**config.mk**
```make
export PLATFORM = asap7
export DESIGN_NAME = i2s_state
export DESIGN_NICKNAME = d
export VERILOG_FILES = /design/src/rtl/i2s_state.sv
export SDC_FILE = /design/constraint.sdc
export NUM_CORES = 1
export LEC_CHECK = 0
export BUFFER_PORTS_ARGS = -buffer_cell BUFx2_ASAP7_75t_R
export CAP_MARGIN = 20
export CORE_MARGIN = 1
export CORE_UTILIZATION = 55
export CORNER = WC
export CTS_CLUSTER_SIZE = 14
export DETAILED_ROUTE_END_ITERATION = 10
export GPL_TIMING_DRIVEN = 0
export PLACE_DENSITY = 0.74
export SYNTH_ARGS = -nofsm -noshare
export SYNTH_HDL_FRONTEND = slang
export SYNTH_SLANG_ARGS = --single-unit
```
**constraint.sdc**
```tcl
# times in ps, capacitances in fF
create_clock -name clk -period 1075 [get_ports clk]
set_clock_uncertainty 15 [all_clocks]
set_input_delay 215 -clock clk [delete_from_list [all_inputs] [get_ports clk]]
set_output_delay 215 -clock clk [all_outputs]
set_load 10 [all_outputs]
```
**src/rtl/i2s_state.sv**
```systemverilog
// i2s_state: self-contained I2S transmitter that streams an internal square-wave
// test tone as a stereo 16-bit stream (32-slot frame: 16 left + 16 right).
//
// Ports:
//   clk      in  system clock, rising edge
//   reset    in  synchronous, active-high reset
//   lrclk    out word select (0 = left, 1 = right)
//   i2s_sclk out serial bit clock (SCLK_HALF clk cycles per half period)
//   i2s_data out serial data, MSB first, one-bit I2S delay after lrclk change
//
// Also contains square_wave_gen, the tone source.
//
// square_wave_gen ports:
//   clk      in  system clock
//   reset    in  synchronous, active-high reset
//   sq_wave  out square wave toggling every CLK_FREQ/(2*OUT_FREQ) cycles

module square_wave_gen #(
  parameter int CLK_FREQ = 1_000_000,
  parameter int OUT_FREQ = 50_000
) (
  input  logic clk,
  input  logic reset,
  output logic sq_wave
);

  localparam int HALF = CLK_FREQ / (2 * OUT_FREQ);
  localparam int CW   = (HALF > 1) ? $clog2(HALF) : 1;

  logic [CW-1:0] cnt_q;
  logic          sq_q;

  always_ff @(posedge clk) begin
    if (reset) begin
      cnt_q <= '0;
      sq_q  <= 1'b0;
    end else if (cnt_q == CW'(HALF - 1)) begin
      cnt_q <= '0;
      sq_q  <= ~sq_q;
    end else begin
      cnt_q <= cnt_q + 1'b1;
    end
  end

  assign sq_wave = sq_q;

endmodule

// state | meaning
// IDLE  | after reset, waiting for the first sclk falling edge
// LEFT  | slots 1..15 (and slot 0), lrclk low
// RIGHT | slots 16..31, lrclk high
module i2s_state #(
  parameter int          CLK_FREQ  = 1_000_000,
  parameter int          TONE_FREQ = 1_000,
  parameter int          SCLK_HALF = 4,
  parameter logic [15:0] AMPLITUDE = 16'h4000
) (
  input  logic clk,
  input  logic reset,
  output logic lrclk,
  output logic i2s_sclk,
  output logic i2s_data
);

  localparam int DW = (SCLK_HALF > 1) ? $clog2(SCLK_HALF) : 1;

  typedef enum logic [1:0] {
    IDLE  = 2'd0,
    LEFT  = 2'd1,
    RIGHT = 2'd2
  } state_t;

  state_t        state_q;
  logic [DW-1:0] div_cnt_q;
  logic          sclk_q;
  logic [4:0]    slot_cnt_q;
  logic [4:0]    slot_cnt_d;
  logic [31:0]   shift_q;
  logic          lrclk_q;
  logic          sq_wave;
  logic          div_wrap;
  logic          fall_evt;
  logic [15:0]   sample;

  square_wave_gen #(
    .CLK_FREQ(CLK_FREQ),
    .OUT_FREQ(TONE_FREQ)
  ) u_tone (
    .clk    (clk),
    .reset  (reset),
    .sq_wave(sq_wave)
  );

  always_comb begin
    div_wrap   = (div_cnt_q == DW'(SCLK_HALF - 1));
    // The cycle on which sclk is registered going 1 -> 0.
    fall_evt   = div_wrap && sclk_q;
    slot_cnt_d = slot_cnt_q + 5'd1;
    sample     = sq_wave ? AMPLITUDE : 16'(~AMPLITUDE + 16'd1);
  end

  always_ff @(posedge clk) begin
    if (reset) begin
      state_q    <= IDLE;
      div_cnt_q  <= '0;
      sclk_q     <= 1'b0;
      slot_cnt_q <= '0;
      shift_q    <= '0;
      lrclk_q    <= 1'b0;
    end else begin
      if (div_wrap) begin
        div_cnt_q <= '0;
        sclk_q    <= ~sclk_q;
      end else begin
        div_cnt_q <= div_cnt_q + 1'b1;
      end

      if (fall_evt) begin
        slot_cnt_q <= slot_cnt_d;

        case (state_q)
          IDLE: begin
            state_q <= LEFT;
            lrclk_q <= 1'b0;
          end
          LEFT: begin
            if (slot_cnt_d == 5'd16) begin
              state_q <= RIGHT;
              lrclk_q <= 1'b1;
            end
          end
          RIGHT: begin
            if (slot_cnt_d == 5'd0) begin
              state_q <= LEFT;
              lrclk_q <= 1'b0;
            end
          end
          default: begin
            state_q <= IDLE;
            lrclk_q <= 1'b0;
          end
        endcase

        // Load lands in slot 1 so the MSB trails lrclk by one bit; the right
        // LSB therefore falls in slot 0 of the next frame.
        if (slot_cnt_d == 5'd1) begin
          shift_q <= {sample, sample};
        end else begin
          shift_q <= {shift_q[30:0], 1'b0};
        end
      end
    end
  end

  assign lrclk    = lrclk_q;
  assign i2s_sclk = sclk_q;
  // Data is the shift register MSB, so it only moves on falling-edge events.
  assign i2s_data = shift_q[31];

endmodule

```
==> reports/results.ini, run 1 <==
[clock_tree]
cts_tree=done
root_buffer=BUFx2
postCtsSetupRepairBufs=0
htreeDepth=2
cts_buffer_depth=2
cts.sinks=38
clkSlewWorstSetupHoldPaths_ps=53
cts-buffers-inserted=5
ctsResizeCount=0
clk_latency_ps=77
holdBufCountCts=0

[global_routing]
grt_pass1_wl_um=574
grt_overflow=0
grt_usage_pct=5.82
grt_max_degree=12
gr-usage-m2_pct=12.3
grt_use_m3_pct=11.8
grtUsagem4_pct=2.30
busiest_layer=M2
grt_pass1_vias=1382

[job]
maxCapViolations=0

[timing]
setup_violations=0
relSlewSlack_pct=62.3
fin_setup_tns_ps=0
timing.final.max_slew_violations=0
worst_slew_pin_slew_ps=121
rsz0062_at_grt=false
timing.final.crit_share_pct=46.3
fmax_ghz=2.01
period_needed_ps=498
hold_viol_final=0

[synthesis]
async_flop_share_pct=0
synth-seq-cells=38
synth_area_um2=23.6
ys_warn_count=1
synth_comb_area_leader=simple AND/OR/NAND/NOR gates
syn-num-nets=173
synth-compound-area-share_pct=15.4
syn_inst=171
synth_cell_types=24
syn_area_per_cell_um2=0.138
yosysSeqAreaShare_pct=46.9
synth_ff_type=DFFHQNx1
synthXorXnorAreaFrac_pct=3.40
synth.area.top_cells=DFFHQNx1 47%, OA21x2 7.8%, OR3x1 7.8%
synth_top_area_share_pct=46.9
yosysMostFrequentCell=DFFHQNx1
yosys.area_share.simple_pct=28.7
synth_fa_ha_area_share_pct=0
synth_area_leader_cell=DFFHQNx1
netlist_top_cells_count=38 x DFFHQNx1, 21 x OR3x1, 18 x OA21x2

[worst_setup_path]
path_buf_inv=2
endpoint_kind=output pin
path_class=register to output pin
critPathLaunchType=register
regToRegEndpoint=state_q[1]
cp.required_ps=845
crit_family=flip-flops
critPathSlowestCell=DFFHQNx1
r2r-start=div_cnt_q[0]
arrival_ps=268
cp_max_fo=4
r2r_cells=5
crit_chain=INVx1 -> BUFx2
slowest_delay_ps=108
ff2ff_setup_slack_ps=650

[final_layout]
fillCellCount=212
seq_area_um2=11.1
diodes=0
drive_gt1_share_pct=34.4
final_core_util_pct=64.6
nNetsFinal=184
syn_to_final_growth_pct=10.1
multi_input_area_um2=11.2

[worst_hold_path]
hold_path.class=register to register
hold_start=shift_q[30]
holdPathEnd=shift_q[30]
whs_path_depth=1

[route]
drtPass1Iterations=3
wl_um=329
vias=1421
drc=0
drt_iter0_drc=3
vias_per_cell=6.21
ant_nets=0
wl_per_cell_um=1.44

[floorplan]
io-pin-count=5
start_util_pct=58.7
rows=23
dieArea_um2=73.2
die_w_um=8.55
design.core.area_um2=40.2
dieHeight_um=8.55

[power]
p_leak_uw=0.335
power_per_cell_area_nw_per_um2=2150
vdd_drop_max_uv=786

[placement]
io_buffer_count=4
place_congestion=0.496
dpl.hpwl_um=237

[status]
status=finished clean

placed cells by master, fill, tap and decap left out, drive strengths merged:
master,count
XOR2,3
XNOR2,2
NOR2,14
NOR3,1
AND5,1
AO21,2
OA21,18
OA211,4
AOI21,2
NAND2,8
AOI211,2
INV,10
OR2,4
BUF,23
DFFHQN,38
OAI21,5
AND2,8
OR5,2
OR4,5
AND3,10
OR3,21
stage by stage:
stage,std cells,total power (uW),cell area [um2],setup WS (ps),hold WS [ps]
floorplan,171,37.9,23.6,669,66.6
global placement,221,38.2,25.3,638,69.6
finish,229,55.9,26.0,577,71.0
global route,229,57.3,26.0,559,74.6
CTS,229,56.2,26.0,574,72.2
detailed placement,221,38.3,25.3,634,72.5
area by class of cell:
type	count	share of cell area, %
clock buffer	8	2.91
multi-input combinational	112	43.2
buffer	11	3.36
tap	46	5.16
sequential	38	42.6
inverter	10	1.68
timing repair buffer	4	1.12
report_power, final:
group,total (uW),internal [uW],switching (uW)
logic,2.86,1.26,1.38
registers,34.0,33.3,0.584
clock network,19.1,8.78,10.3
worst max path at each step:
stage                       end  cells after the start       start
floorplan              i2s_sclk                      1    i2s_sclk
global placement    shift_q[15]                      4       reset
detailed placement   state_q[1]                      4       reset
CTS                       lrclk                      2  state_q[1]
global route              lrclk                      2  state_q[1]
finish                 i2s_sclk                      2    i2s_sclk
logic make-up (layout without fill, tap and decap cells):
family                    after synthesis  after routing
and+or+nand+nor                        74             74
AOI/OAI and AO/OA                      33             33
buffers and inverters                  21             33
DFF                                    38             38
xor gates and xnor gates                5              5
registers in the layout (all words and copies together) (netlist names):
signal,cells
u_tone.sq_wave,1
shift_q,18
slot_cnt_q,5
i2s_sclk,1
div_cnt_q,2
u_tone.cnt_q,9
state_q,2
per-layer routing:
metal  vias up  routed length (um)
M1         603                   -
M2         768                 132
M3          42                 169
M4           8                  21
M5           0                   5
M6           0                   0
M7           -                   0
(Power assumes the default switching activity.)
==> inputs of run 2 (changes only) <==
--- a/config.mk
+++ b/config.mk
@@ -5,6 +5,7 @@
 export SDC_FILE = /design/constraint.sdc
 export NUM_CORES = 1
 export LEC_CHECK = 0
+export ABC_AREA = 1
 export BUFFER_PORTS_ARGS = -buffer_cell BUFx2_ASAP7_75t_R
 export CAP_MARGIN = 20
 export CORE_MARGIN = 1
@@ -13,7 +14,7 @@
 export CTS_CLUSTER_SIZE = 14
 export DETAILED_ROUTE_END_ITERATION = 10
 export GPL_TIMING_DRIVEN = 0
-export PLACE_DENSITY = 0.74
+export PLACE_DENSITY = 0.77
 export SYNTH_ARGS = -nofsm -noshare
 export SYNTH_HDL_FRONTEND = slang
 export SYNTH_SLANG_ARGS = --single-unit
==> constraint.sdc (replaced) <==
# times in ps, capacitances in fF
create_clock -name clk -period 400 [get_ports clk]
set_clock_uncertainty 15 [all_clocks]
set_input_delay 80 -clock clk [delete_from_list [all_inputs] [get_ports clk]]
set_output_delay 80 -clock clk [all_outputs]
set_load 10 [all_outputs]
==> reports/results.ini, run 2 <==
[global_routing]
grt_pass1_wl_um=566  ; was 574 um
grt_usage_pct=5.70  ; was 5.82%
grt_use_m3_pct=10.8  ; was 11.8%
grtUsagem4_pct=2.36  ; was 2.30%
gr-usage-m2_pct=13.0  ; was 12.3%
grt_overflow=0  ; unchanged
busiest_layer=M2  ; unchanged
grt_pass1_vias=1378  ; was 1382
grt_max_degree=11  ; was 12

[route]
drt_iter0_drc=6  ; was 3
wl_um=326  ; was 329 um
drc=0  ; unchanged
vias=1402  ; was 1421
wl_per_cell_um=1.38  ; was 1.44 um
drtPass1Iterations=2  ; was 3
ant_nets=0  ; unchanged
vias_per_cell=5.92  ; was 6.21

[clock_tree]
cts.sinks=38  ; unchanged
htreeDepth=2  ; unchanged
cts_tree=done  ; unchanged
cts_buffer_depth=2  ; unchanged
holdBufCountCts=0  ; unchanged
root_buffer=BUFx2  ; unchanged
clkSlewWorstSetupHoldPaths_ps=50  ; was 53 ps
clk_latency_ps=76  ; was 77 ps
cts-buffers-inserted=5  ; unchanged
postCtsSetupRepairBufs=0  ; unchanged
ctsResizeCount=0  ; unchanged

[status]
status=finished clean  ; unchanged

[timing]
period_needed_ps=373
worst_slew_pin_slew_ps=90.5  ; was 121 ps
rsz0062_at_grt=false  ; unchanged
relSlewSlack_pct=71.7  ; was 62.3%
hold_viol_final=0  ; unchanged
fin_setup_tns_ps=0  ; unchanged
setup_violations=0  ; unchanged
timing.final.crit_share_pct=93.3
whs_ps=44.0  ; was 71.0 ps
fmax_ghz=2.68
timing.final.max_slew_violations=0  ; unchanged

[placement]
placed_cells=230  ; was 221
place_congestion=0.478  ; was 0.496
dpl.hpwl_um=239  ; was 237 um
io_buffer_count=4  ; unchanged

[floorplan]
rows=24  ; was 23
die_w_um=8.72  ; was 8.55 um
dieHeight_um=8.72  ; was 8.55 um
design.core.area_um2=43.0  ; was 40.2 um2
start_util_pct=57.7  ; was 58.7%
io-pin-count=5  ; unchanged
dieArea_um2=76.0  ; was 73.2 um2

[synthesis]
syn_area_per_cell_um2=0.139  ; was 0.138 um2
ys_warn_count=1  ; unchanged
synth_top_area_share_pct=44.7  ; was 46.9%
synth_area_leader_cell=DFFHQNx1  ; unchanged
yosysSeqAreaShare_pct=44.7  ; was 46.9%
synth.area.top_cells=DFFHQNx1 45%, NOR2x1 11%, AO22x2 6.5%  ; was DFFHQNx1 47%, OA21x2 7.8%, OR3x1 7.8%
netlist_top_cells_count=38 x DFFHQNx1, 31 x NOR2x1, 20 x INVx1  ; was 38 x DFFHQNx1, 21 x OR3x1, 18 x OA21x2
yosysMostFrequentCell=DFFHQNx1  ; unchanged
synth-seq-cells=38  ; unchanged
synth_ff_type=DFFHQNx1  ; unchanged
synth_area_um2=24.8  ; was 23.6 um2
syn-num-nets=180  ; was 173
syn_inst=178  ; was 171
synth_cell_types=29  ; was 24
async_flop_share_pct=0  ; unchanged

[worst_setup_path]
critPathLaunchType=register  ; unchanged
cp_max_fo=4  ; unchanged
path_class=register to output pin  ; unchanged
critPathSlowestCell=DFFHQNx1  ; unchanged
crit_family=buffers and inverters  ; was flip-flops
arrival_ps=278  ; was 268 ps
endpoint_kind=output pin  ; unchanged
crit_start=state_q[1]  ; was i2s_sclk
cp.required_ps=305  ; was 845 ps
crit_chain=INVx1 -> BUFx2  ; unchanged
slowest_delay_ps=93  ; was 108 ps
path_buf_inv=2  ; unchanged
r2r-start=slot_cnt_q[0]  ; was div_cnt_q[0]

[power]
p_leak_uw=0.322  ; was 0.335 uW
power_per_cell_area_nw_per_um2=5160  ; was 2150 nW/um2
vdd_drop_max_uv=1160  ; was 786 uV
p_total_uw=139  ; was 55.9 uW

[final_layout]
drive_gt1_share_pct=30.2  ; was 34.4%
nNetsFinal=191  ; was 184
syn_to_final_growth_pct=8.87  ; was 10.1%
fin_cells=237  ; was 229
largest_reg_flops=18  ; unchanged
mostFrequentLayoutCells=38 x DFFHQNx1, 31 x NOR2x1, 20 x INVx1, 15 x BUFx2, 11 x AO22x2  ; was 38 x DFFHQNx1, 21 x OR3x1, 20 x BUFx2, 18 x OA21x2, 14 x NOR2x1
reg_top3=shift_q: 18 flops, u_tone.cnt_q: 9 flops, slot_cnt_q: 5 flops  ; unchanged
top_register=shift_q  ; unchanged
final_common_cell=DFFHQNx1  ; unchanged
final_core_util_pct=62.8  ; was 64.6%
diodes=0  ; unchanged

[worst_hold_path]
hold_start=reset  ; was shift_q[30]
hold_path.class=input pin to register  ; was register to register

[job]
maxCapViolations=0  ; unchanged

==> run 2: cell count changes after synthesis, moves of 4 or more <==
| cell | before | now |
|---|---|---|
| NOR2x1 | 14 | 31 |
| INVx2 | 0 | 4 |
| AO22x2 | 0 | 11 |
| OR3x1 | 21 | 0 |
| AOI21x1 | 2 | 9 |
| OR2x2 | 4 | 0 |
| OA21x2 | 18 | 7 |
| INVx1 | 10 | 20 |
| AO21x1 | 2 | 9 |
| AND3x1 | 10 | 4 |
| NAND3x1 | 0 | 6 |
| OAI21x1 | 5 | 1 |
| BUFx2 | 10 | 4 |
==> run 2: worst register-to-register path, stage by stage (launching register included) <==
cell and delay [ps]:
DFFHQNx1 112, NOR2x1 44, NAND2x1 30, NOR2x1 30, NAND2x1 41, AND2x2 40, OA21x2 31
==> run 2: kinds of logic (layout without fill, tap and decap cells) <==
family          count (synthesis)  count (layout)  share of synthesized area, %
simple gates                   61              61                          24.4
flops                          38              38                          44.7
buf+inv                        31              42                          7.05
compound gates                 43              43                          20.6
xor+xnor                        5               5                          3.23
==> run 2: layer usage <==
| metal | wire length [um] | part of all wire (%) |
|---|---|---|
| M2 | 145 | 44 |
| M3 | 159 | 49 |
| M4 | 15 | 4.6 |
| M5 | 6 | 1.8 |
| M6 | 0 | 0 |
| M7 | 0 | 0 |
==> run 2: cell type report <==
class                   instances  area (um2)
inverters                      24        1.11
clock buffers                   7       0.510
well taps                      48        1.40
fillers                       237        16.0
plain buffers                   7       0.642
repair buffers                  4       0.292
flip-flops and latches         38        11.1
multi-input cells             109        12.0
==> run 2: report_power, final <==
part / switching (uW) / internal (uW) / leakage [uW] / total [uW]
clock network: 25.9 / 13.8 / 0.00660 / 39.7
logic: 4.95 / 3.36 / 0.218 / 8.53
registers: 1.37 / 89.6 / 0.0968 / 91.1
total: 32.2 / 107 / 0.322 / 139
==> run 2: stage by stage <==
stage               setup slack, ps  instance area, um2
floorplan                      53.6                24.8
global placement               51.6                26.5
detailed placement             44.3                26.5
CTS                            26.2                27.0
global route                   10.7                27.0
finish                         27.0                27.0
==> run 2: final timing paths <==
path                         to  slack (ps)  cells after the start
hold / removal     div_cnt_q[1]          44                      3
hold reg to reg     shift_q[23]          79                      2
setup reg to reg  slot_cnt_q[4]          38                      6
setup / recovery          lrclk          27                      2
==> inputs of run 3 (changes only) <==
--- a/config.mk
+++ b/config.mk
@@ -8,13 +8,15 @@
 export ABC_AREA = 1
 export BUFFER_PORTS_ARGS = -buffer_cell BUFx2_ASAP7_75t_R
 export CAP_MARGIN = 20
+export CELL_PAD_IN_SITES_DETAIL_PLACEMENT = 0
+export CELL_PAD_IN_SITES_GLOBAL_PLACEMENT = 2
 export CORE_MARGIN = 1
-export CORE_UTILIZATION = 55
+export CORE_UTILIZATION = 38
 export CORNER = WC
 export CTS_CLUSTER_SIZE = 14
 export DETAILED_ROUTE_END_ITERATION = 10
 export GPL_TIMING_DRIVEN = 0
-export PLACE_DENSITY = 0.77
+export PLACE_DENSITY_LB_ADDON = 0.1
 export SYNTH_ARGS = -nofsm -noshare
 export SYNTH_HDL_FRONTEND = slang
 export SYNTH_SLANG_ARGS = --single-unit
==> reports/results.ini, run 3 (synthesis gave the netlist of run 2 again) <==
[route]
ant_nets=0  ; unchanged
drc=0  ; unchanged
drt_iter0_drc=17  ; was 6
vias_per_cell=5.65  ; was 5.92
wl_um=338  ; was 326 um
vias=1402  ; unchanged
wl_per_cell_um=1.36  ; was 1.38 um
drtPass1Iterations=2  ; unchanged

[power]
p_clk_share_pct=33.0  ; was 28.5%
p_switching_uw=34.6  ; was 32.2 uW
p_int_uw=114  ; was 107 uW
seqPwrFrac_pct=61.3  ; was 65.4%
pwr-share-comb_pct=5.7  ; was 6.1%
power_per_cell_area_nw_per_um2=5400  ; was 5160 nW/um2
swShare_pct=23.3  ; was 23.1%
vdd_drop_max_uv=1310  ; was 1160 uV
p_leak_uw=0.325  ; was 0.322 uW

[global_routing]
grt_usage_pct=4.51  ; was 5.70%
gr-usage-m2_pct=10.1  ; was 13.0%
grtUsagem4_pct=1.74  ; was 2.36%
busiest_layer=M2  ; unchanged
grt_use_m3_pct=8.63  ; was 10.8%
grt_pass1_wl_um=575  ; was 566 um
grt_pass1_vias=1335  ; was 1378
grt_overflow=0  ; unchanged
grt_max_degree=12  ; was 11

[floorplan]
rows=29  ; was 24
io-pin-count=5  ; unchanged
start_util_pct=39.4  ; was 57.7%
design.core.area_um2=63.0  ; was 43.0 um2
dieArea_um2=102  ; was 76.0 um2
die_w_um=10.1  ; was 8.72 um
dieHeight_um=10.1  ; was 8.72 um

[final_layout]
largest_reg_flops=18  ; unchanged
drive_gt1_share_pct=30.5  ; was 30.2%
final_common_cell=DFFHQNx1  ; unchanged
top_register=shift_q  ; unchanged
syn_to_final_growth_pct=10.9  ; was 8.87%
reg_top3=shift_q: 18 flops, u_tone.cnt_q: 9 flops, slot_cnt_q: 5 flops  ; unchanged
nNetsFinal=191  ; unchanged
mostFrequentLayoutCells=38 x DFFHQNx1, 31 x NOR2x1, 20 x INVx1, 13 x BUFx2, 11 x AO22x2  ; was 38 x DFFHQNx1, 31 x NOR2x1, 20 x INVx1, 15 x BUFx2, 11 x AO22x2
diodes=0  ; unchanged
fin_cells=248  ; was 237

[worst_setup_path]
cp.required_ps=305  ; about the same
arrival_ps=279  ; was 278 ps
endpoint_kind=output pin  ; unchanged
critPathLaunchType=register  ; unchanged
cp_max_fo=4  ; unchanged
path_class=register to output pin  ; unchanged

[clock_tree]
clkSlewWorstSetupHoldPaths_ps=54  ; was 50 ps
htreeDepth=2  ; unchanged
root_buffer=BUFx2  ; unchanged
clk_latency_ps=78  ; was 76 ps
cts.sinks=38  ; unchanged
cts_buffer_depth=2  ; unchanged
postCtsSetupRepairBufs=0  ; unchanged
cts-buffers-inserted=5  ; unchanged
ctsResizeCount=0  ; unchanged
cts_tree=done  ; unchanged
holdBufCountCts=0  ; unchanged

[timing]
period_needed_ps=374  ; was 373 ps
hold_viol_final=0  ; unchanged
setup_ws_ps=26.3  ; was 27.0 ps
timing.final.max_slew_violations=0  ; unchanged
setup_violations=0  ; unchanged
relSlewSlack_pct=72.0  ; was 71.7%
timing.final.crit_share_pct=93.4  ; was 93.3%
worst_slew_pin_slew_ps=89.7  ; was 90.5 ps
rsz0062_at_grt=false  ; unchanged
fmax_ghz=2.68  ; about the same
fin_setup_tns_ps=0  ; unchanged

[job]
maxCapViolations=0  ; unchanged

[placement]
dpl.hpwl_um=243  ; was 239 um
io_buffer_count=4  ; unchanged
dp_slack_ps=44.0  ; was 44.3 ps
place_congestion=0.512  ; was 0.478
placed_cells=240  ; was 230

[status]
status=finished clean  ; unchanged

[worst_hold_path]
hold_path.class=input pin to register  ; unchanged

==> run 3: metrics by stage <==
stage	utilization, %	hold WS, ps	cell area [um2]	power [uW]
detailed placement	42.5	84.0	26.8	104
global placement	42.5	84.0	26.8	103
global route	43.7	39.7	27.5	153
floorplan	-	79.4	24.8	102
CTS	43.7	41.5	27.5	150
finish	43.7	42.9	27.5	148
==> run 3: final cells by class <==
type / count / area [um2]
Clock buffer: 8 / 0.714
Multi-Input combinational cell: 109 / 12.0
Fill cell: 316 / 35.5
Sequential cell: 38 / 11.1
Timing Repair Buffer: 4 / 0.292
Buffer: 7 / 0.642
Inverter: 24 / 1.11
Tap cell: 58 / 1.69
==> run 3: power groups by stage <==
stage          clock network (uW)  logic, uW  registers (uW)
2_1_floorplan                   0       7.46            94.8
3_3_place_gp                    0       8.54            94.9
3_5_place_dp                    0       8.63            94.9
4_1_cts                      50.5       8.62            91.0
5_1_grt                      53.2       8.92            91.2
6_report                     49.0       8.49            91.0
==> run 3: final timing paths <==
kind | depth (start not counted) | slack (ps) | start | end
worst max-delay path | 2 | 26 | state_q[1] | lrclk
worst min-delay path | 4 | 43 | reset | state_q[0]
worst max register to register | 6 | 37 | slot_cnt_q[0] | slot_cnt_q[4]
worst min register to register | 2 | 78 | shift_q[14] | shift_q[15]
==> run 3: routing by layer <==
layer / part of all wire (%) / routed length, um
M2: 45 / 153
M3: 47 / 159
M4: 4.7 / 16
M5: 2.4 / 8
M6: 0 / 0
M7: 0 / 0
==> run 3: critical path, stage by stage, from the launching register on <==
cell      delay [ps]
DFFHQNx1          94
INVx1             38
BUFx2             68
